File: src/rtl/watch_pkg.sv
// Shared types and constants for the watch time controller: FSM states,
// button codes, field limits and reset date.
package watch_pkg;

  typedef enum logic [2:0] {
    ST_RUN       = 3'd0,
    ST_SET_YEAR  = 3'd1,
    ST_SET_MONTH = 3'd2,
    ST_SET_DAY   = 3'd3,
    ST_SET_HOUR  = 3'd4,
    ST_SET_MIN   = 3'd5
  } state_e;

  localparam logic [3:0] SW_MODE = 4'b0001;
  localparam logic [3:0] SW_EXIT = 4'b0010;
  localparam logic [3:0] SW_DEC  = 4'b0100;
  localparam logic [3:0] SW_INC  = 4'b1000;

  localparam logic [7:0] MONTH_MAX = 8'd12;
  localparam logic [7:0] HOUR_MAX  = 8'd23;
  localparam logic [7:0] MIN_MAX   = 8'd59;
  localparam logic [7:0] SEC_MAX   = 8'd59;
  localparam logic [2:0] WEEK_MAX  = 3'd6;

  localparam logic [11:0] YEAR_INIT_DEF = 12'd2020;
  localparam logic [2:0]  WEEK_INIT_DEF = 3'd3;
  localparam logic [7:0]  MONTH_INIT    = 8'd1;
  localparam logic [7:0]  DAY_INIT      = 8'd1;

endpackage

File: src/rtl/watch_max_date.sv
// Combinational month length for a given year/month, including the
// Gregorian leap-year rule.
module watch_max_date
  import watch_pkg::*;
(
  input  logic [11:0] year,
  input  logic [7:0]  month,
  output logic [7:0]  max_date
);

  logic leap;

  assign leap = (year[1:0] == 2'b00) &&
                (((year % 12'd100) != 12'd0) || ((year % 12'd400) == 12'd0));

  always_comb begin
    max_date = 8'd31;
    case (month)
      8'd2:                       max_date = 8'd28 + {7'd0, leap};
      8'd4, 8'd6, 8'd9, 8'd11:    max_date = 8'd30;
      default:                    max_date = 8'd31;
    endcase
  end

endmodule

File: src/rtl/watch_time_ctrl.sv
// Calendar/time-of-day keeper on a 1 Hz clock with a button-driven set mode.
// state: RUN counts time | SET_YEAR..SET_MIN edit one field, clock frozen.
module watch_time_ctrl
  import watch_pkg::*;
#(
  parameter logic [11:0] YEAR_INIT = YEAR_INIT_DEF,
  parameter logic [2:0]  WEEK_INIT = WEEK_INIT_DEF
) (
  input  logic        clk1sec,
  input  logic        rst,
  input  logic [3:0]  sw_in,
  output logic [11:0] year,
  output logic [7:0]  month,
  output logic [7:0]  day,
  output logic [7:0]  hour,
  output logic [7:0]  minute,
  output logic [7:0]  second,
  output logic [2:0]  week,
  output logic        set_mode,
  output logic [2:0]  set_field,
  output logic        day_tick
);

  state_e      state_q, state_d;
  logic [11:0] year_q, year_d, year_ed;
  logic [7:0]  month_q, month_d, month_ed;
  logic [7:0]  day_q, day_d, hour_q, hour_d, minute_q, minute_d, second_q, second_d;
  logic [2:0]  week_q, week_d, week_inc, week_dec;
  logic        day_tick_q, day_tick_d, set_mode_q, set_mode_d;
  logic [7:0]  max_cur, max_ed;

  assign week_inc = (week_q == WEEK_MAX) ? 3'd0 : week_q + 3'd1;
  assign week_dec = (week_q == 3'd0) ? WEEK_MAX : week_q - 3'd1;

  // Year/month after this cycle's edit, so the day clamp sees the new month length.
  always_comb begin
    year_ed  = year_q;
    month_ed = month_q;
    if (state_q == ST_SET_YEAR) begin
      if (sw_in == SW_INC)      year_ed = year_q + 12'd1;
      else if (sw_in == SW_DEC) year_ed = year_q - 12'd1;
    end
    if (state_q == ST_SET_MONTH) begin
      if (sw_in == SW_INC)      month_ed = (month_q == MONTH_MAX) ? 8'd1 : month_q + 8'd1;
      else if (sw_in == SW_DEC) month_ed = (month_q == 8'd1) ? MONTH_MAX : month_q - 8'd1;
    end
  end

  watch_max_date u_max_cur (.year(year_q),  .month(month_q),  .max_date(max_cur));
  watch_max_date u_max_ed  (.year(year_ed), .month(month_ed), .max_date(max_ed));

  always_comb begin
    state_d    = state_q;
    year_d     = year_q;
    month_d    = month_q;
    day_d      = day_q;
    hour_d     = hour_q;
    minute_d   = minute_q;
    second_d   = second_q;
    week_d     = week_q;
    day_tick_d = 1'b0;
    case (state_q)
      ST_RUN: begin
        if (sw_in == SW_MODE) state_d = ST_SET_YEAR;
        if (second_q != SEC_MAX) second_d = second_q + 8'd1;
        else begin
          second_d = 8'd0;
          if (minute_q != MIN_MAX) minute_d = minute_q + 8'd1;
          else begin
            minute_d = 8'd0;
            if (hour_q != HOUR_MAX) hour_d = hour_q + 8'd1;
            else begin
              hour_d     = 8'd0;
              day_tick_d = 1'b1;
              week_d     = week_inc;
              if (day_q != max_cur) day_d = day_q + 8'd1;
              else begin
                day_d = 8'd1;
                if (month_q != MONTH_MAX) month_d = month_q + 8'd1;
                else begin
                  month_d = 8'd1;
                  year_d  = year_q + 12'd1;
                end
              end
            end
          end
        end
      end
      default: begin
        case (sw_in)
          SW_MODE: state_d = (state_q == ST_SET_MIN) ? ST_RUN : state_e'(state_q + 3'd1);
          SW_EXIT: begin
            state_d  = ST_RUN;
            second_d = 8'd0;
          end
          SW_INC, SW_DEC: begin
            year_d  = year_ed;
            month_d = month_ed;
            if ((state_q == ST_SET_YEAR || state_q == ST_SET_MONTH) && day_q > max_ed)
              day_d = max_ed;
            if (state_q == ST_SET_DAY) begin
              if (sw_in == SW_INC) begin
                day_d  = (day_q == max_cur) ? 8'd1 : day_q + 8'd1;
                week_d = week_inc;
              end else begin
                day_d  = (day_q == 8'd1) ? max_cur : day_q - 8'd1;
                week_d = week_dec;
              end
            end
            if (state_q == ST_SET_HOUR) begin
              if (sw_in == SW_INC) hour_d = (hour_q == HOUR_MAX) ? 8'd0 : hour_q + 8'd1;
              else                 hour_d = (hour_q == 8'd0) ? HOUR_MAX : hour_q - 8'd1;
            end
            if (state_q == ST_SET_MIN) begin
              if (sw_in == SW_INC) minute_d = (minute_q == MIN_MAX) ? 8'd0 : minute_q + 8'd1;
              else                 minute_d = (minute_q == 8'd0) ? MIN_MAX : minute_q - 8'd1;
            end
          end
          default: ;
        endcase
      end
    endcase
    set_mode_d = (state_d != ST_RUN);
  end

  always_ff @(posedge clk1sec or negedge rst) begin
    if (!rst) begin
      state_q    <= ST_RUN;
      year_q     <= YEAR_INIT;
      month_q    <= MONTH_INIT;
      day_q      <= DAY_INIT;
      hour_q     <= 8'd0;
      minute_q   <= 8'd0;
      second_q   <= 8'd0;
      week_q     <= WEEK_INIT;
      day_tick_q <= 1'b0;
      set_mode_q <= 1'b0;
    end else begin
      state_q    <= state_d;
      year_q     <= year_d;
      month_q    <= month_d;
      day_q      <= day_d;
      hour_q     <= hour_d;
      minute_q   <= minute_d;
      second_q   <= second_d;
      week_q     <= week_d;
      day_tick_q <= day_tick_d;
      set_mode_q <= set_mode_d;
    end
  end

  assign year      = year_q;
  assign month     = month_q;
  assign day       = day_q;
  assign hour      = hour_q;
  assign minute    = minute_q;
  assign second    = second_q;
  assign week      = week_q;
  assign set_mode  = set_mode_q;
  assign set_field = state_q;
  assign day_tick  = day_tick_q;

endmodule

File: config.mk
export PLATFORM = ihp-sg13g2
export DESIGN_NAME = watch_time_ctrl
export DESIGN_NICKNAME = d
export VERILOG_FILES = /design/src/rtl/watch_pkg.sv /design/src/rtl/watch_max_date.sv /design/src/rtl/watch_time_ctrl.sv
export SDC_FILE = /design/constraint.sdc
export NUM_CORES = 1
export LEC_CHECK = 0
export BUFFER_PORTS_ARGS = -buffer_cell sg13g2_buf_2
export CELL_PAD_IN_SITES_DETAIL_PLACEMENT = 0
export CELL_PAD_IN_SITES_GLOBAL_PLACEMENT = 1
export CORE_AREA = 20 20 176 179
export CTS_CLUSTER_DIAMETER = 40
export DETAILED_ROUTE_END_ITERATION = 10
export DIE_AREA = 0 0 196 199
export PLACE_DENSITY_LB_ADDON = 0.1
export SLEW_MARGIN = 25
export SYNTH_ARGS = -nofsm -noshare
export SYNTH_HDL_FRONTEND = slang
export SYNTH_SLANG_ARGS = --single-unit
File: constraint.sdc
create_clock -name clk1sec -period 7.8 [get_ports clk1sec]
set_clock_uncertainty 0.15 [all_clocks]
set_input_delay 1.95 -clock clk1sec [delete_from_list [all_inputs] [get_ports clk1sec]]
set_output_delay 1.95 -clock clk1sec [all_outputs]
set_load 0.01 [all_outputs]
File: ihp-sg13g2_excerpts/config.mk
# Some lines of ihp-sg13g2/config.mk
# The design's config.mk overrides what is set with ?=.
export DONT_USE_CELLS += \
sg13g2_lgcp_1 \
sg13g2_sighold \
sg13g2_slgcp_1 \
sg13g2_dfrbp_2
export CORE_MARGIN ?= 17.5
export PLACE_DENSITY ?= 0.65
export MIN_ROUTING_LAYER    ?= Metal2
export MAX_ROUTING_LAYER    ?= Metal5
File: ihp-sg13g2_excerpts/tech.lef
# Some lines of ihp-sg13g2/lef/sg13g2_tech.lef
LAYER Metal2
  TYPE ROUTING ;
  DIRECTION VERTICAL ;
  PITCH 0.48 ;
  WIDTH 0.20 ;
END Metal2
LAYER Metal3
  TYPE ROUTING ;
  DIRECTION HORIZONTAL ;
  PITCH 0.42 ;
  WIDTH 0.20 ;
END Metal3
LAYER Metal4
  TYPE ROUTING ;
  DIRECTION VERTICAL ;
  PITCH 0.48 ;
  WIDTH 0.20 ;
END Metal4
LAYER Metal5
  TYPE ROUTING ;
  DIRECTION HORIZONTAL ;
  PITCH 0.42 ;
  WIDTH 0.20 ;
END Metal5
# Some lines of ihp-sg13g2/lef/sg13g2_stdcell.lef
SITE CoreSite
  CLASS CORE ;
  SIZE 0.48 BY 3.78 ;
END CoreSite
File: ihp-sg13g2_excerpts/setRC.tcl
# Some lines of ihp-sg13g2/setRC.tcl
# kohm/um and pF/um, for estimates until the routed wires are extracted.
set_layer_rc -layer Metal2 -resistance 2.53519E-03 -capacitance 1.69121E-04
set_layer_rc -layer Metal3 -resistance 1.54329E-03 -capacitance 1.82832E-04
set_layer_rc -layer Metal4 -resistance 6.31424E-04 -capacitance 1.66454E-04
set_layer_rc -layer Metal5 -resistance 6.84051E-04 -capacitance 8.57431E-05
set_wire_rc -signal -resistance 2.07259E-03 -capacitance 1.73072E-04
set_wire_rc -clock -resistance 2.48603E-03 -capacitance 1.44812E-04
File: ihp-sg13g2_excerpts/cells.lib
/* Parts of the Liberty data used for synthesis and timing (excerpt, values as in the source).
   Cells: for some kinds of gate, the type with the most total area after synthesis of run 1. It
   also covers part of the worst setup path after layout of run 1. Some of that path's arcs have
   their delay table, in full. Where several tables fit an arc's edges, the slowest sets its delay;
   tables that set no delay on this path are left out. Other cells, attributes and tables are
   omitted. */
/* ihp-sg13g2/lib/sg13g2_stdcell_typ_1p20V_25C.lib */
library (sg13g2_stdcell_typ_1p20V_25C) {
  delay_model : table_lookup;
  capacitive_load_unit (1,pf);
  leakage_power_unit : "1pW";
  time_unit : "1ns";
  voltage_unit : "1V";
  nom_temperature : 25;
  nom_voltage : 1.2;
  operating_conditions (sg13g2_stdcell_typ_1p20V_25C) {
    process : 1;
    temperature : 25;
    voltage : 1.2;
  }
  lu_table_template (TIMING_DELAY_7x7ds1) {
    variable_1 : input_net_transition;
    variable_2 : total_output_net_capacitance;
  }
  cell (sg13g2_a21oi_1) {
    area : 9.072;
    cell_leakage_power : 114.477;
    pin (Y) {
      direction : "output";
      function : "!((A1*A2)+B1)";
    }
    pin (A1) {
      direction : "input";
      capacitance : 0.00301392;
      rise_capacitance : 0.00298592;
      fall_capacitance : 0.00304192;
    }
    pin (A2) {
      direction : "input";
      capacitance : 0.00304949;
      rise_capacitance : 0.00309582;
      fall_capacitance : 0.00300316;
    }
    pin (B1) {
      direction : "input";
      capacitance : 0.00287829;
      rise_capacitance : 0.0029488;
      fall_capacitance : 0.00280779;
    }
  }
  cell (sg13g2_a221oi_1) {
    area : 14.5152;
    pin (Y) {
      direction : "output";
      function : "!((A1*A2)+(B1*B2)+C1)";
      timing () {
        related_pin : "A1";
        timing_sense : negative_unate;
        timing_type : combinational;
        when : "(A2 * B1 * !B2 * !C1)";
        cell_rise (TIMING_DELAY_7x7ds1) {
          index_1 ("0.0186, 0.0966, 0.174, 0.3294, 0.6408, 1.263, 2.5074");
          index_2 ("0.001, 0.0234, 0.039, 0.0648, 0.108, 0.18, 0.3");
          values ( \
            "0.10679, 0.30735, 0.444921, 0.671691, 1.05128, 1.68375, 2.7378", \
            "0.135137, 0.3378, 0.475713, 0.703604, 1.08316, 1.71695, 2.77014", \
            "0.154811, 0.360753, 0.498959, 0.72667, 1.1073, 1.73988, 2.79421", \
            "0.183059, 0.401952, 0.541986, 0.770378, 1.15091, 1.784, 2.83895", \
            "0.219355, 0.471195, 0.61993, 0.854234, 1.2376, 1.87153, 2.92674", \
            "0.256057, 0.574737, 0.74316, 0.998888, 1.39894, 2.04265, 3.09675", \
            "0.29415, 0.717137, 0.92849, 1.22462, 1.67253, 2.3567, 3.43885" \
          );
        }
      }
    }
    pin (A1) {
      direction : "input";
      capacitance : 0.00296655;
      rise_capacitance : 0.00294125;
      fall_capacitance : 0.00299185;
    }
    pin (A2) {
      direction : "input";
      capacitance : 0.00300247;
      rise_capacitance : 0.00305076;
      fall_capacitance : 0.00295419;
    }
    pin (B1) {
      direction : "input";
      capacitance : 0.00292453;
      rise_capacitance : 0.00291621;
      fall_capacitance : 0.00293285;
    }
    pin (B2) {
      direction : "input";
      capacitance : 0.00302059;
      rise_capacitance : 0.00308525;
      fall_capacitance : 0.00295594;
    }
    pin (C1) {
      direction : "input";
      capacitance : 0.0028559;
      rise_capacitance : 0.00293337;
      fall_capacitance : 0.00277843;
    }
  }
  cell (sg13g2_dfrbpq_1) {
    area : 48.9888;
    cell_leakage_power : 510.516;
    pin (Q) {
      direction : "output";
      function : "IQ";
    }
    pin (CLK) {
      direction : "input";
      capacitance : 0.00276968;
      rise_capacitance : 0.00296935;
      fall_capacitance : 0.00253673;
    }
    pin (D) {
      direction : "input";
      capacitance : 0.00141962;
      rise_capacitance : 0.00140953;
      fall_capacitance : 0.00142972;
    }
    pin (RESET_B) {
      direction : "input";
      capacitance : 0.00508666;
      rise_capacitance : 0.00509659;
      fall_capacitance : 0.00507838;
    }
    ff (IQ,IQN) {
      clear : "RESET_B'";
      clocked_on : "CLK";
      next_state : "D";
    }
  }
  cell (sg13g2_nand2_1) {
    area : 7.2576;
    cell_leakage_power : 81.2456;
    pin (Y) {
      direction : "output";
      function : "!(A*B)";
    }
    pin (A) {
      direction : "input";
      capacitance : 0.00288593;
      rise_capacitance : 0.00292764;
      fall_capacitance : 0.00284422;
    }
    pin (B) {
      direction : "input";
      capacitance : 0.00297812;
      rise_capacitance : 0.00309603;
      fall_capacitance : 0.0028602;
    }
  }
  cell (sg13g2_nor2_1) {
    area : 7.2576;
    cell_leakage_power : 82.9235;
    pin (Y) {
      direction : "output";
      function : "!(A+B)";
    }
    pin (A) {
      direction : "input";
      capacitance : 0.00304068;
      rise_capacitance : 0.00301218;
      fall_capacitance : 0.00306918;
    }
    pin (B) {
      direction : "input";
      capacitance : 0.00291906;
      rise_capacitance : 0.00299277;
      fall_capacitance : 0.00284534;
    }
  }
  cell (sg13g2_nor4_2) {
    area : 21.7728;
    pin (Y) {
      direction : "output";
      function : "!(A+B+C+D)";
      timing () {
        related_pin : "A";
        timing_sense : negative_unate;
        timing_type : combinational;
        cell_rise (TIMING_DELAY_7x7ds1) {
          index_1 ("0.0186, 0.0966, 0.174, 0.3294, 0.6408, 1.263, 2.5074");
          index_2 ("0.001, 0.0468, 0.078, 0.1296, 0.216, 0.36, 0.6");
          values ( \
            "0.111204, 0.386114, 0.570494, 0.875226, 1.38517, 2.23498, 3.65122", \
            "0.13666, 0.41212, 0.597162, 0.9026, 1.41326, 2.26325, 3.67965", \
            "0.153314, 0.431654, 0.616906, 0.92241, 1.43355, 2.28362, 3.69974", \
            "0.175937, 0.465974, 0.651832, 0.95763, 1.47227, 2.31937, 3.73643", \
            "0.202236, 0.523651, 0.715443, 1.02435, 1.53574, 2.3867, 3.80406", \
            "0.226634, 0.61119, 0.819002, 1.14323, 1.66535, 2.51877, 3.93516", \
            "0.251214, 0.738489, 0.981652, 1.3404, 1.89618, 2.77534, 4.20275" \
          );
        }
      }
    }
    pin (A) {
      direction : "input";
      capacitance : 0.00575888;
      rise_capacitance : 0.00569235;
      fall_capacitance : 0.0058254;
    }
    pin (B) {
      direction : "input";
      capacitance : 0.00571716;
      rise_capacitance : 0.00569981;
      fall_capacitance : 0.0057345;
    }
    pin (C) {
      direction : "input";
      capacitance : 0.00567206;
      rise_capacitance : 0.00570015;
      fall_capacitance : 0.00564397;
    }
    pin (D) {
      direction : "input";
      capacitance : 0.00553397;
      rise_capacitance : 0.00571868;
      fall_capacitance : 0.00534926;
    }
  }
  cell (sg13g2_o21ai_1) {
    area : 9.072;
    cell_leakage_power : 126.64;
    pin (Y) {
      direction : "output";
      function : "!((A1+A2)*B1)";
    }
    pin (A1) {
      direction : "input";
      capacitance : 0.00337155;
      rise_capacitance : 0.00346418;
      fall_capacitance : 0.00327892;
    }
    pin (A2) {
      direction : "input";
      capacitance : 0.0033406;
      rise_capacitance : 0.00352754;
      fall_capacitance : 0.00315366;
    }
    pin (B1) {
      direction : "input";
      capacitance : 0.00320963;
      rise_capacitance : 0.00329962;
      fall_capacitance : 0.00311964;
    }
  }
}
=== Word level (Yosys, flattened, before mapping) ===
Cells that the tools add are included.

* Add/subtract/negate cells: 16
* Divide/modulo/power cells: 4
* Magnitude comparators: 1
* Eq/ne operators: 36
* Multiplexer cells: 72
* Reduce and logical (&&, ||, !) cells: 32

{| class="wikitable"
|+ Operators by type and width
! kind !! number
|-
| 8-bit 2-to-1 mux || 43
|-
| 12-bit 2-to-1 mux || 10
|-
| 8-bit by 1-bit adder with 8-bit output (second input constant) || 5
|-
| 8-bit by 4-bit == test with 1-bit output (second input constant) || 5
|-
| 3-bit 2-to-1 mux || 12
|-
| 8-bit by 3-bit == test with 1-bit output (second input constant) || 4
|-
| 8-bit case mux with 2 select lines || 2
|-
| 8-bit by 1-bit subtractor with 8-bit output (second input constant) || 4
|-
| 12-bit logical NOT || 2
|-
| 12-bit by 7-bit modulo with 12-bit output (second input constant) || 2
|-
| 12-bit by 9-bit modulo with 12-bit output (second input constant) || 2
|-
| 12-bit nonzero test || 2
|-
| 8-bit by 1-bit == test with 1-bit output (second input constant) || 2
|-
| 8-bit by 2-bit == test with 1-bit output (second input constant) || 2
|-
| 8-bit logical NOT || 2
|-
| 8-bit by 6-bit != test with 1-bit output (second input constant) || 2
|-
| 5-bit AND reduction || 3
|-
| 12-bit by 1-bit adder with 12-bit output (second input constant) || 1
|-
| 5-bit by 1-bit adder with 6-bit output (first input constant) || 2
|-
| 12-bit by 1-bit subtractor with 12-bit output (second input constant) || 1
|-
| 2-bit != test (second input constant) || 5
|-
| 2-bit nonzero test || 5
|-
| 3-bit == test (second input constant) || 3
|-
| 8-bit by 5-bit == test with 1-bit output (second input constant) || 1
|-
| 26 further kinds || 39
|}

* Bits in registers: 60
* Input bits: 6
* Output and inout bits: 60
* Word-level logic and storage cells: 171

=== Logic depth before layout (Yosys ltp) ===
Gate-level depths: netlist of run 1.

* Depth after elaboration: 16
* Gate-level depth with buffers: 25

=== By module ===
A second synthesis of run 1 with hierarchy kept.

* Cell total of the unflattened synthesis: 1018
* Area, all modules: 12739.7 µm²

{| class="wikitable"
|+ By module, submodules not included
! module !! instances !! cells each !! area each (µm²) !! sequential area each (µm²)
|-
| watch_time_ctrl || 1 || 724 || 9557.5 || 2939.3
|-
| watch_max_date || 2 || 147 || 1591.1 || 0.0
|}

=== Worst setup path after synthesis of run 1 ===
No wires, ideal clock.

* Path kind: input-to-reg
* From: input port sw_in[0]
* To: register day_q[4], in the netlist day[4]
* Arrival time: 4860 ps
* Data required time: 7523 ps
* Setup slack: 2663 ps
* Stages on the path: 23
* Buffers on the path: 5
* Cells stage by stage: buf_4 > nor2_2 > and4_1 > buf_8 > a22oi_1 > or3_1 > a22oi_1 > buf_4 > mux2_1 > a221oi_1 > buf_2 > a21oi_1 > a221oi_1 > nor3_2 > nor4_2 > mux2_1 > o21ai_1 > a21oi_1 > a221oi_1 > or2_1 > buf_8 > nand3_1 > a22oi_1

* Cells in the longest elaborated chain, start to end: 14

{| class="wikitable"
|+ RTL lines
! element !! line !! text
|-
| from (decl) || watch_time_ctrl.sv:11 || <nowiki>input logic [3:0] sw_in,</nowiki>
|-
| 4-bit by 3-bit == test with 1-bit output || watch_time_ctrl.sv:41, watch_time_ctrl.sv:45, watch_time_ctrl.sv:90 ||
|-
| 12-bit 2-to-1 mux || watch_time_ctrl.sv:41 || <nowiki>else if (sw_in == SW_DEC) year_ed = year_q - 12'd1;</nowiki>
|-
| 12-bit 2-to-1 mux || watch_time_ctrl.sv:40 || <nowiki>if (sw_in == SW_INC) year_ed = year_q + 12'd1;</nowiki>
|-
| 12-bit 2-to-1 mux || watch_time_ctrl.sv:39 || <nowiki>if (state_q == ST_SET_YEAR) begin</nowiki>
|-
| 12-bit by 7-bit modulo with 12-bit output or 12-bit by 9-bit modulo with 12-bit output (tied branches) || watch_max_date.sv:14 || <nowiki>(((year % 12'd100) != 12'd0) || ((year % 12'd400) == 12'd0));</nowiki>
|-
| 12-bit nonzero test or 12-bit logical NOT (tied branches) || watch_max_date.sv:14 ||
|-
| 1-bit logical OR || watch_max_date.sv:14 ||
|-
| 1-bit logical AND || watch_max_date.sv:13 || <nowiki>assign leap = (year[1:0] == 2'b00) &&</nowiki>
|-
| 5-bit by 1-bit adder with 6-bit output || watch_max_date.sv:19 || <nowiki>8'd2: max_date = 8'd28 + {7'd0, leap};</nowiki>
|-
| 8-bit case mux with 2 select lines || watch_max_date.sv:18 || <nowiki>case (month)</nowiki>
|-
| 8-bit greater-than comparator or 8-bit 2-to-1 mux (tied branches) || watch_time_ctrl.sv:99 || <nowiki>if ((state_q == ST_SET_YEAR || state_q == ST_SET_MONTH) && day_q > max_ed)</nowiki>
|-
| 1-bit logical AND or 8-bit 2-to-1 mux (tied branches) || watch_time_ctrl.sv:99, watch_time_ctrl.sv:101 ||
|-
| 3-bit nonzero test (no line) or 8-bit 2-to-1 mux (tied branches) || -- ||
|-
| 5-bit AND reduction (no line) or 8-bit 2-to-1 mux (tied branches) || -- ||
|-
| to (signal assigned) || watch_time_ctrl.sv:142 || <nowiki>day_q <= day_d;</nowiki>
|-
| to (decl) || watch_time_ctrl.sv:27 || <nowiki>logic [7:0] day_q, day_d, hour_q, hour_d, minute_q, minute_d, second_q, second_d;</nowiki>
|}

Several ways; a longest one is shown, not always the timed one. The select of a mux whose other input is x is not followed.
A chain may end at the register's enable or synchronous reset.

=== Worst setup path in the final report of run 1 ===
* From: input port sw_in[0]
* To: register day_q[6], in the netlist day[6]

* Cells in the longest elaborated chain, start to end: 14

{| class="wikitable"
|+ RTL lines
! element !! line
|-
| 4-bit by 3-bit == test with 1-bit output || watch_time_ctrl.sv:41, watch_time_ctrl.sv:45, watch_time_ctrl.sv:90
|-
| 12-bit 2-to-1 mux || watch_time_ctrl.sv:41
|-
| 12-bit 2-to-1 mux || watch_time_ctrl.sv:40
|-
| 12-bit 2-to-1 mux || watch_time_ctrl.sv:39
|-
| 12-bit by 7-bit modulo with 12-bit output or 12-bit by 9-bit modulo with 12-bit output (tied branches) || watch_max_date.sv:14
|-
| 12-bit nonzero test or 12-bit logical NOT (tied branches) || watch_max_date.sv:14
|-
| 1-bit logical OR || watch_max_date.sv:14
|-
| 1-bit logical AND || watch_max_date.sv:13
|-
| 5-bit by 1-bit adder with 6-bit output || watch_max_date.sv:19
|-
| 8-bit case mux with 2 select lines || watch_max_date.sv:18
|-
| 8-bit greater-than comparator || watch_time_ctrl.sv:99
|-
| 1-bit logical AND || watch_time_ctrl.sv:99
|-
| 3-bit nonzero test (no line) || --
|-
| 5-bit AND reduction (no line) || --
|}

Several ways; a longest one is shown, not always the timed one. The select of a mux whose other input is x is not followed.

=== The excerpt's cells in the synthesized netlist of run 1 ===
{| class="wikitable"
|+ Cells by type
! cell !! number !! area (µm²)
|-
| dfrbpq_1 || 60 || 2939.3
|-
| o21ai_1 || 121 || 1097.7
|-
| a21oi_1 || 106 || 961.6
|-
| nand2_1 || 95 || 689.5
|-
| nor2_1 || 79 || 573.4
|-
| a221oi_1 || 23 || 333.8
|-
| nor4_2 || 2 || 43.5
|-
| types not in the excerpt (30) || 550 || 5605.2
|-
| all cells || 1036 || 12244.1
|}

=== Slew, load and delay along the final worst setup path of run 1 ===
Loads are pin plus wire capacitance. Wire resistance can move a delay away from a plain table lookup.

* Path kind: input-to-reg
* Arrival at the input port: 1.9500 ns

{| class="wikitable"
|+ Arcs
! cell !! pins !! edge in and out !! wire delay to the input (ns) !! input transition (ns) !! load capacitance (pF) !! cell delay (ns)
|-
| buf_2 || A -> X || fall -> fall || 0.0001 || 0.0001 || 0.0369 || 0.0998
|-
| or2_1 || A -> X || fall -> fall || 0.0010 || 0.0682 || 0.0280 || 0.1871
|-
| nor2_2 || A -> Y || fall -> rise || 0.0002 || 0.0986 || 0.0179 || 0.1192
|-
| buf_1 || A -> X || rise -> rise || 0.0002 || 0.1057 || 0.0270 || 0.1617
|-
| a22oi_1 || B2 -> Y || rise -> fall || 0.0004 || 0.1164 || 0.0096 || 0.1078
|-
| or3_1 || C -> X || fall -> fall || 0.0001 || 0.0917 || 0.0120 || 0.1763
|-
| a22oi_1 || A2 -> Y || fall -> rise || 0.0001 || 0.0604 || 0.0118 || 0.1415
|-
| buf_1 || A -> X || rise -> rise || 0.0002 || 0.1372 || 0.0337 || 0.1890
|-
| mux2_1 || S -> X || rise -> fall || 0.0004 || 0.1432 || 0.0074 || 0.2037
|-
| a221oi_1 || A2 -> Y || fall -> rise || 0.0001 || 0.0510 || 0.0384 || 0.4629
|-
| a21oi_1 || B1 -> Y || rise -> fall || 0.0004 || 0.5261 || 0.0142 || 0.1843
|-
| a221oi_1 || A2 -> Y || fall -> rise || 0.0001 || 0.1555 || 0.0102 || 0.2480
|-
| nor3_2 || A -> Y || rise -> fall || 0.0001 || 0.1929 || 0.0223 || 0.1211
|-
| nor4_2 || A -> Y || fall -> rise || 0.0003 || 0.0799 || 0.0290 || 0.2995
|-
| mux2_1 || S -> X || rise -> fall || 0.0007 || 0.2960 || 0.0040 || 0.2261
|-
| o21ai_1 || A1 -> Y || fall -> rise || 0.0000 || 0.0384 || 0.0190 || 0.2010
|-
| a21oi_1 || A2 -> Y || rise -> fall || 0.0002 || 0.2166 || 0.0084 || 0.1396
|-
| a221oi_1 || A2 -> Y || fall -> rise || 0.0001 || 0.0946 || 0.0074 || 0.2054
|-
| a21oi_1 || A2 -> Y || rise -> fall || 0.0001 || 0.1587 || 0.0081 || 0.1237
|-
| a221oi_1 || A1 -> Y || fall -> rise || 0.0000 || 0.0882 || 0.0036 || 0.1559
|-
| a21o_1 || B1 -> X || rise -> rise || 0.0000 || 0.1215 || 0.0033 || 0.1007
|}

* Arrival time: 5.8089 ns
* Data required time: 7.8393 ns
* Setup slack: 2.0304 ns

==> impl_metrics.ini, run 1 <==
[pwr]
ir_drop_v = 0.00260
cellPowerDensity_nw_per_um2 = 123
power_mw = 1.63
p_leak_nw = 732

[synth]
synth_cell_type_count = 37
syn_area_um2 = 12200
ys_seq_area_frac = 0.240
synth_nets = 1042
synth-seq-cells = 60
yosys.area.top_type = dfrbpq_1
synth_mux_area_frac = 0.0163
synth_simple_gate_area_frac = 0.347
synth.avg_cell_area_um2 = 11.8
synth-compound-area-share = 0.260
synth_xor_area_frac = 0.0427
synthCells = 1036
ys_warn_count = 1
synth_top_flop_cell = dfrbpq_1
synth.area.top_cells = dfrbpq_1 24%, o21ai_1 9.0%, a21oi_1 7.9%
synth_comb_area_leader = simple AND/OR/NAND/NOR gates
synth_top_area_frac = 0.240

[setup_path]
crit_top_cell = a221oi_1
critical_path_class = in2reg
path_buf_inv = 3
required_ns = 7.84
crit_path_max_fanout = 8
critPathLaunch = sw_in[0]
crit_slowest_cell = a221oi_1
path_delay_family = compound AO/OA/AOI/OAI gates
critPathCaptureType = flop
rr_startpoint = year[7]$_DFFE_PN1P_
critPathArrivalTime_ns = 5.81
worstPathCellList = buf_2 > or2_1 > nor2_2 > buf_1 > a22oi_1 > or3_1 > a22oi_1 > buf_1 > mux2_1 > a221oi_1 > a21oi_1 > a221oi_1 > nor3_2 > nor4_2 > mux2_1 > o21ai_1 > a21oi_1 > a221oi_1 > a21oi_1 > a221oi_1 > a21o_1
slowest_delay_ns = 0.46
rrSetupSlack_ns = 3.33
start_kind = input pin

[sta]
finalSetupTns_ns = 0
fin_crit_ns = 5.77
setup_ws_ns = 2.03
rsz0062_at_grt = no
slew_violations = 0
finalHoldViolations = 0
fanout_violations = 1
max_slew_margin = 0.757
final-setup-viol-count = 0
tightest_slew_ns = 0.610
max_freq_mhz = 173
timing.final.crit_share = 0.740

[clock_tree]
cts_tree = built
cts_inserted_buffers = 17
clock_latency_ns = 0.30
clock_path_buffers = 2
cts_hold_buf = 0
clkSinkCount = 60
cts_resized = 0
cts_setup_buffers = 0
htreeDepth = 4
root_buffer = buf_8
path_clk_slew_ns = 0.03

[grt]
grt_overflow_total = 0
antenna_found_initial = 0
gr-usage-all-layers = 0.0949
grt_max_degree = 17
grt_pass1_vias = 7376
grt_pass1_wl_um = 44600

[finish]
fin_nets = 1099
layout_commonest_cell = o21ai_1
layout-drive-gt1-share = 0.0913
n_antenna_cell = 0
area_growth_pct = 7.96
layout_common_cells = 121 x o21ai_1, 106 x a21oi_1, 95 x nand2_1, 79 x nor2_1, 72 x buf_1

[routing]
via_per_inst = 6.81
via_count = 7453
routed_wl_um = 27700
route.metal3.wl_um = 13200
drc_errors = 0
drt_iter0_drc = 411
route.metal4.wl_um = 728
wl_per_cell_um = 25.3
drt_pass1_iterations = 4
ant_nets = 0
metal2_length_um = 13700

[floorplan]
die_area_um2 = 39000
die_w_um = 196
tap-cell-count = 0
core_area_um2 = 24100
die_h_um = 199
row_count = 41
ios = 66
initial_core_util = 0.508

[placement]
dp_slack_ns = 1.83
place.port_buffers = 65
gp_congestion = 0.515
post-dp-hpwl_um = 22000

[run_status]
violations = fanout limit
status = finished with violations

[hold_path]
worstHoldStart = second[3]$_DFFE_PN0P_
hold_class = reg2reg

[run]
max-cap-violations = 0
[worst paths after layout]
kind,to,cells after the start
setup / recovery,day[6]$_DFFE_PN0P_,21
hold / removal,second[3]$_DFFE_PN0P_,2
setup reg to reg,day[6]$_DFFE_PN0P_,20
hold reg to reg,second[3]$_DFFE_PN0P_,2
max in group asynchronous,year[9]$_DFFE_PN1P_,4
min in group asynchronous,minute[5]$_DFFE_PN0P_,1
[cells in the mapped netlist (all sizes together) (12+ instances only)]
| master | n |
|---|---|
| nand4 | 19 |
| nor2 | 85 |
| and2 | 36 |
| dfrbpq | 60 |
| nor3 | 49 |
| nand2b | 27 |
| buf | 99 |
| or3 | 16 |
| o21ai | 121 |
| nand3 | 63 |
| a22oi | 35 |
| nor4 | 25 |
| a21oi | 108 |
| inv | 43 |
| nand2 | 98 |
| a21o | 30 |
| nor2b | 15 |
| a221oi | 23 |
| xnor2 | 26 |
| or2 | 12 |
[per-stage QoR]
stage                     area [um2]  hold WS, ns  std cells  utilization
after floorplan                12200        0.157       1036            -
after global placement         12400        0.150       1074        0.516
after detailed placement       12400        0.156       1074        0.516
after CTS                      13200        0.164       1095        0.548
after global routing           13200        0.184       1095        0.548
final                          13200        0.159       1095        0.548
[tightest hold or removal path, stage by stage, from the launching register on]
cell      delay (ns)
dfrbpq_1        0.19
nand2_1         0.04
o21ai_1         0.04
[state kept, by name, indices dropped and copies added (netlist names)]
signal and flops:
second 8, month 8, day 8, minute 8
week 3, set_field 3, set_mode 1, hour 8
year 12, day_tick 1
[cells by family after synthesis]
| family | after synthesis |
|---|---|
| AND/OR/NAND/NOR | 470 |
| AO/OA/AOI/OAI | 317 |
| buffers and inverters | 142 |
| flip-flops | 60 |
| XOR/XNOR | 36 |
| multiplexers | 11 |
[layer usage]
layer,track usage,up-vias,share of wire
Metal4,0.000460,4,0.026
Metal5,0,-,0.00087
Metal3,0.163,164,0.48
Metal1,-,3821,-
Metal2,0.223,3464,0.50
[where the power goes]
part	switching (mW)	internal [mW]
logic	0.367	0.221
clock network	0.121	0.308
registers	0.0810	0.532
[cell type report]
type                    instances  area [um2]
fillers                      1460       10900
clock inverters                 4        21.8
inverters                      43         236
clock buffers                  17         749
flip-flops and latches         60        2940
repair buffers                137        1110
multi-input cells             834        8160
Power figures use the tool's default switching activity.
==> run 2: changes to the inputs <==
--- a/config.mk
+++ b/config.mk
@@ -8,10 +8,10 @@
 export BUFFER_PORTS_ARGS = -buffer_cell sg13g2_buf_2
 export CELL_PAD_IN_SITES_DETAIL_PLACEMENT = 0
 export CELL_PAD_IN_SITES_GLOBAL_PLACEMENT = 1
-export CORE_AREA = 20 20 176 179
+export CORE_AREA = 20 20 183 186
 export CTS_CLUSTER_DIAMETER = 40
 export DETAILED_ROUTE_END_ITERATION = 10
-export DIE_AREA = 0 0 196 199
+export DIE_AREA = 0 0 203 206
 export PLACE_DENSITY_LB_ADDON = 0.1
 export SLEW_MARGIN = 25
 export SYNTH_ARGS = -nofsm -noshare
==> constraint.sdc (replaced) <==
create_clock -name clk1sec -period 5.7 [get_ports clk1sec]
set_clock_uncertainty 0.15 [all_clocks]
set_input_delay 1.425 -clock clk1sec [delete_from_list [all_inputs] [get_ports clk1sec]]
set_output_delay 1.425 -clock clk1sec [all_outputs]
set_load 0.01 [all_outputs]
==> run 2 against run 1 <==
The run still ends with fanout limit unresolved. Flip-flop and latch count unchanged. Die area grew 7.2%. Sequential power grew 36%. Final cell count up 0.37%. Combinational power increased by 39%. Setup slack got worse by 1.4 ns. Design area rose by 0.22%. First-iteration DRC count is 0.49% lower.
==> impl_metrics.ini, run 2 (synthesis results as in run 1) <==
[placement]
post-dp-hpwl_um = 22600
gp_congestion = 0.512
place.port_buffers = 65

[routing]
ant_nets = 0
drt_pass1_iterations = 4
via_count = 7476
route.metal4.wl_um = 830
via_per_inst = 6.80
wl_per_cell_um = 25.9
routed_wl_um = 28500
drt_iter0_drc = 409
metal2_length_um = 14200
drc_errors = 0
route.metal3.wl_um = 13400

[grt]
grt_util_metal3 = 0.153
grt-busiest-layer = Metal2
antenna_found_initial = 0
globalRoutemetal2Util = 0.212
gr-usage-all-layers = 0.0900
grt_overflow_total = 0
use_metal4 = 0.00150
grt_max_degree = 17
grt_pass1_vias = 7379
grt_pass1_wl_um = 45200

[setup_path]
rrSetupSlack_ns = 1.43
reg2regPathDepth = 20
critical_path_class = in2reg
rr_startpoint = year[5]$_DFFE_PN1P_
critPathLaunch = sw_in[2]
critPathCaptureType = flop
required_ns = 5.75
path_buf_inv = 3
path_delay_family = compound AO/OA/AOI/OAI gates
worstPathCellList = buf_2 > nor2b_2 > and4_1 > a22oi_1 > or3_1 > a22oi_1 > buf_1 > nor4_1 > a221oi_1 > nand3_1 > buf_1 > o21ai_1 > a22oi_1 > nor4_2 > mux2_1 > o21ai_1 > a21oi_1 > a221oi_1 > a21oi_1 > a221oi_1 > a21o_1
crit_slowest_cell = nand3_1
slowest_delay_ns = 0.30
path_depth = 21
start_kind = input pin
timing.rr.end = day[1]$_DFFE_PN0P_
setup.worst_path.end = day[1]$_DFFE_PN0P_
crit_path_max_fanout = 7
critPathArrivalTime_ns = 5.11

[pwr]
combPwrFrac = 0.363
swShare = 0.352
ir_drop_v = 0.00259
power_frac_seq = 0.373
p_int_mw = 1.45
cellPowerDensity_nw_per_um2 = 169
p_leak_nw = 872
switchingPower_mw = 0.788
power_frac_clock = 0.263
power_mw = 2.24

[sta]
fanout_violations = 1
max_slew_margin = 0.759
finalHoldViolations = 0
finalSetupTns_ns = 0
tightest_slew_ns = 0.603
rsz0062_at_grt = no
final-setup-viol-count = 0
slew_violations = 0
fin_crit_ns = 5.06
timing.final.crit_share = 0.888
max_freq_mhz = 198

[floorplan]
row_count = 43
core_area_um2 = 26400
die_w_um = 203
tap-cell-count = 0
initial_core_util = 0.463
die_h_um = 206
ios = 66
die_area_um2 = 41800

[finish]
layout_common_cells = 121 x o21ai_1, 106 x a21oi_1, 95 x nand2_1, 79 x nor2_1, 76 x buf_1
n_antenna_cell = 0
fin_nets = 1103
nFillCells = 1672
layout-drive-gt1-share = 0.0910
area_growth_pct = 8.19
largest_register_ffs = 12
layout_commonest_cell = o21ai_1

[clock_tree]
cts_resized = 0
clock_path_buffers = 2
clkSinkCount = 60
path_clk_slew_ns = 0.03
cts_inserted_buffers = 17
root_buffer = buf_8
cts_tree = built
cts_setup_buffers = 0
htreeDepth = 4
clock_latency_ns = 0.31
cts_hold_buf = 0

[hold_path]
hold_class = reg2reg

[run_status]
violations = fanout limit
status = finished with violations

[run]
max-cap-violations = 0
run 2: cell count changes in the layout (fill, tap and decap cells not counted), sizes merged:
cell / delta
buf: +4
run 2: metal layers:
| metal | share of wire | vias to the layer above |
|---|---|---|
| Metal5 | 0.000070 | - |
| Metal3 | 0.47 | 163 |
| Metal4 | 0.029 | 2 |
| Metal2 | 0.50 | 3479 |
| Metal1 | - | 3832 |
run 2: final cells by class:
type                            instances  area [um2]  area share
Multi-Input combinational cell        834        8160       0.616
Inverter                               43         236      0.0178
Clock inverter                          4        21.8     0.00164
Sequential cell                        60        2940       0.222
Timing Repair Buffer                  141        1140      0.0861
Clock buffer                           17         749      0.0566
run 2: worst min-delay path by stage:
| stage | from | cells past startpoint | slack (ns) | end |
|---|---|---|---|---|
| global placement | second[3]$_DFFE_PN0P_ | 2 | 0.15 | second[3]$_DFFE_PN0P_ |
| detailed placement | second[3]$_DFFE_PN0P_ | 2 | 0.16 | second[3]$_DFFE_PN0P_ |
| global route | second[3]$_DFFE_PN0P_ | 2 | 0.18 | second[3]$_DFFE_PN0P_ |
| finish | second[7]$_DFFE_PN0P_ | 1 | 0.16 | second[7]$_DFFE_PN0P_ |
| floorplan | second[3]$_DFFE_PN0P_ | 2 | 0.16 | second[3]$_DFFE_PN0P_ |
| CTS | second[3]$_DFFE_PN0P_ | 2 | 0.16 | second[3]$_DFFE_PN0P_ |
run 2: worst register-to-register path, stage delays in order, from the launching register on:
cell,delay [ns]
dfrbpq_1,0.22
buf_1,0.17
nand3b_1,0.26
nor2_1,0.25
and4_1,0.21
o21ai_1,0.08
and2_1,0.18
and2_1,0.12
a221oi_1,0.37
nand3_1,0.30
buf_1,0.16
o21ai_1,0.05
a22oi_1,0.19
nor4_2,0.30
mux2_1,0.22
o21ai_1,0.20
a21oi_1,0.14
a221oi_1,0.20
a21oi_1,0.13
a221oi_1,0.17
a21o_1,0.10
run 2: power by group through the flow:
| stage | Sequential (mW) | Clock (mW) | Combinational, mW |
|---|---|---|---|
| 2_1_floorplan | 0.798 | 0 | 0.609 |
| 3_3_place_gp | 0.843 | 0 | 0.813 |
| 3_5_place_dp | 0.842 | 0 | 0.810 |
| 4_1_cts | 0.837 | 0.597 | 0.814 |
| 5_1_grt | 0.854 | 0.616 | 0.905 |
| 6_report | 0.836 | 0.590 | 0.815 |
run 2: stage by stage:
| step | hold WS [ns] | instances | utilization | setup slack (ns) | instance area, um2 |
|---|---|---|---|---|---|
| floorplan | 0.157 | 1036 | - | 1.09 | 12200 |
| global placement | 0.146 | 1078 | 0.472 | 0.540 | 12500 |
| detailed placement | 0.157 | 1078 | 0.472 | 0.406 | 12500 |
| CTS | 0.164 | 1099 | 0.501 | 0.726 | 13200 |
| global route | 0.185 | 1099 | 0.501 | 0.432 | 13200 |
| finish | 0.160 | 1099 | 0.501 | 0.641 | 13200 |
==> run 3: changes to the inputs <==
--- a/config.mk
+++ b/config.mk
@@ -8,10 +8,10 @@
 export BUFFER_PORTS_ARGS = -buffer_cell sg13g2_buf_2
 export CELL_PAD_IN_SITES_DETAIL_PLACEMENT = 0
 export CELL_PAD_IN_SITES_GLOBAL_PLACEMENT = 1
-export CORE_AREA = 20 20 183 186
+export CORE_AREA = 20 20 260 144
 export CTS_CLUSTER_DIAMETER = 40
 export DETAILED_ROUTE_END_ITERATION = 10
-export DIE_AREA = 0 0 203 206
+export DIE_AREA = 0 0 280 164
 export PLACE_DENSITY_LB_ADDON = 0.1
 export SLEW_MARGIN = 25
 export SYNTH_ARGS = -nofsm -noshare
==> constraint.sdc (replaced) <==
create_clock -name clk1sec -period 4.2 [get_ports clk1sec]
set_clock_uncertainty 0.15 [all_clocks]
set_input_delay 1.05 -clock clk1sec [delete_from_list [all_inputs] [get_ports clk1sec]]
set_output_delay 1.05 -clock clk1sec [all_outputs]
set_load 0.01 [all_outputs]
==> run 3 against run 2 <==
The flow still finishes with violations (fanout limit). Worst hold slack worse by 0.0012 ns. Non-clock buffer count is 129 higher. Clock power up 35%. Die area is 9.8% higher. Utilization is 0.38 points lower. Wire length rose by 14%. Via count increased by 5.9%. First-iteration DRC count is 3.7% lower. Flip-flop and latch count is the same. Register-to-register slack got worse by 1.1 ns. Final cell count up 12%. Largest power group is now combinational cells. Highest routed layer unchanged.
==> impl_metrics.ini, run 3 (synthesis results as in run 1) <==
[setup_path]
timing.rr.end = day[6]$_DFFE_PN0P_
critPathCaptureType = flop
crit_path_max_fanout = 5
required_ns = 4.22
critical_path_class = in2reg
start_kind = input pin
rrSetupSlack_ns = 0.34
critPathLaunch = sw_in[2]
rr_startpoint = year[1]$_DFFE_PN0P_
critPathArrivalTime_ns = 4.19
reg2regPathDepth = 22
setup.worst_path.end = day[6]$_DFFE_PN0P_

[sta]
rsz0062_at_grt = yes
final-setup-viol-count = 0
hold_ws_ns = 0.158
finalHoldViolations = 0
fin_crit_ns = 4.17
fanout_violations = 1
max_freq_mhz = 240
tightest_slew_ns = 0.614
slew_violations = 0
max_slew_margin = 0.755
timing.final.crit_share = 0.993

[grt]
antenna_found_initial = 0
grt_overflow_total = 0
grt_pass1_wl_um = 50300
grt_pass1_vias = 8297
grt_max_degree = 17
gr-usage-all-layers = 0.0920

[routing]
via_count = 7919
ant_nets = 0
wl_per_cell_um = 26.4
via_per_inst = 6.45
routed_wl_um = 32400
drc_errors = 0
drt_pass1_iterations = 4
drt_iter0_drc = 394

[finish]
multi_input_area_um2 = 8250
area_growth_pct = 17.6
register_area_um2 = 2940
largest_register_ffs = 12
n_antenna_cell = 0
nFillCells = 1828
fin_nets = 1232
layout_commonest_cell = buf_1
layout_common_cells = 180 x buf_1, 121 x o21ai_1, 100 x a21oi_1, 93 x nand2_1, 85 x buf_2
fin_area_um2 = 14400
layout-drive-gt1-share = 0.116

[clock_tree]
clock_latency_ns = 0.29
path_clk_slew_ns = 0.03
clkSinkCount = 60
htreeDepth = 4
clock_path_buffers = 2
cts_tree = built
cts_hold_buf = 0
cts_inserted_buffers = 17
root_buffer = buf_8

[run_status]
status = finished with violations
violations = fanout limit

[floorplan]
ios = 66
core_area_um2 = 29000
initial_core_util = 0.423
die_area_um2 = 45900
row_count = 32
die_w_um = 280
tap-cell-count = 0
die_h_um = 164

[pwr]
cellPowerDensity_nw_per_um2 = 215
ir_drop_v = 0.00432
p_leak_nw = 967

[placement]
place.port_buffers = 65
gp_congestion = 0.512
placed_area_um2 = 13300
post-dp-hpwl_um = 26400

[run]
max-cap-violations = 0

[hold_path]
hold_class = reg2reg
worstHoldStart = second[3]$_DFFE_PN0P_
run 3: changes by cell type in the layout (fill, tap and decap cells not counted), sizes merged:
cell	before	now
buf	158	287
run 3: worst min-delay path by stage:
stage / depth (start not counted) / to / slack, ns
floorplan: 2 / second[3]$_DFFE_PN0P_ / 0.16
global placement: 2 / second[3]$_DFFE_PN0P_ / 0.16
detailed placement: 2 / second[3]$_DFFE_PN0P_ / 0.15
CTS: 2 / second[3]$_DFFE_PN0P_ / 0.16
global route: 2 / second[3]$_DFFE_PN0P_ / 0.18
finish: 2 / second[3]$_DFFE_PN0P_ / 0.16
run 3: cell type report:
class                      instances  share of cell area
multi-input combinational        834               0.573
sequential                        60               0.204
timing repair buffer             270               0.153
clock buffer                      17              0.0520
inverter                          43              0.0164
clock inverter                     4             0.00151
run 3: critical path, stage by stage:
cell and delay [ns]:
buf_8 0.05, nor2b_2 0.10, and4_2 0.24, buf_8 0.10
nand3_1 0.08, a21o_1 0.14, xnor2_1 0.16, buf_2 0.15
buf_2 0.09, a21oi_1 0.08, mux2_2 0.19, a221oi_1 0.08
or4_1 0.24, nor3_2 0.12, nor4_2 0.07, buf_2 0.10
a21o_2 0.15, buf_2 0.09, nand3_1 0.04, nand4_1 0.21
a221oi_1 0.26, a21oi_2 0.12, a221oi_1 0.18, a21o_1 0.10
run 3: through the flow:
step | util | TNS [ns] | total power [mW] | instances | setup slack, ns
after floorplan | - | 0 | 1.91 | 1036 | 0.0124
after global placement | 0.459 | -1.53 | 2.30 | 1186 | -0.220
after detailed placement | 0.459 | -1.78 | 2.29 | 1186 | -0.254
after CTS | 0.486 | 0 | 3.10 | 1207 | 0.0519
after global routing | 0.497 | -0.666 | 3.29 | 1228 | -0.110
final | 0.497 | 0 | 3.10 | 1228 | 0.0310
run 3: power breakdown:
| group | total, mW | switching [mW] | internal (mW) |
|---|---|---|---|
| clock | 0.797 | 0.225 | 0.571 |
| sequential | 1.15 | 0.160 | 0.988 |
| combinational | 1.16 | 0.731 | 0.427 |
run 3: timing repair:
item                                    in CTS  in global routing
endpoints found under the setup margin       0                  8
gates resized for setup                      0                 26
hold endpoints to repair                     0                  0
setup buffers                                0                 21
run 3: routing by layer:
metal   vias up  global-route usage  wire [um]
Metal5        -                   0          3
Metal4        2                   0        551
Metal3      136               0.198      18700
Metal2     3693               0.165      13100
Metal1     4088                   -          -
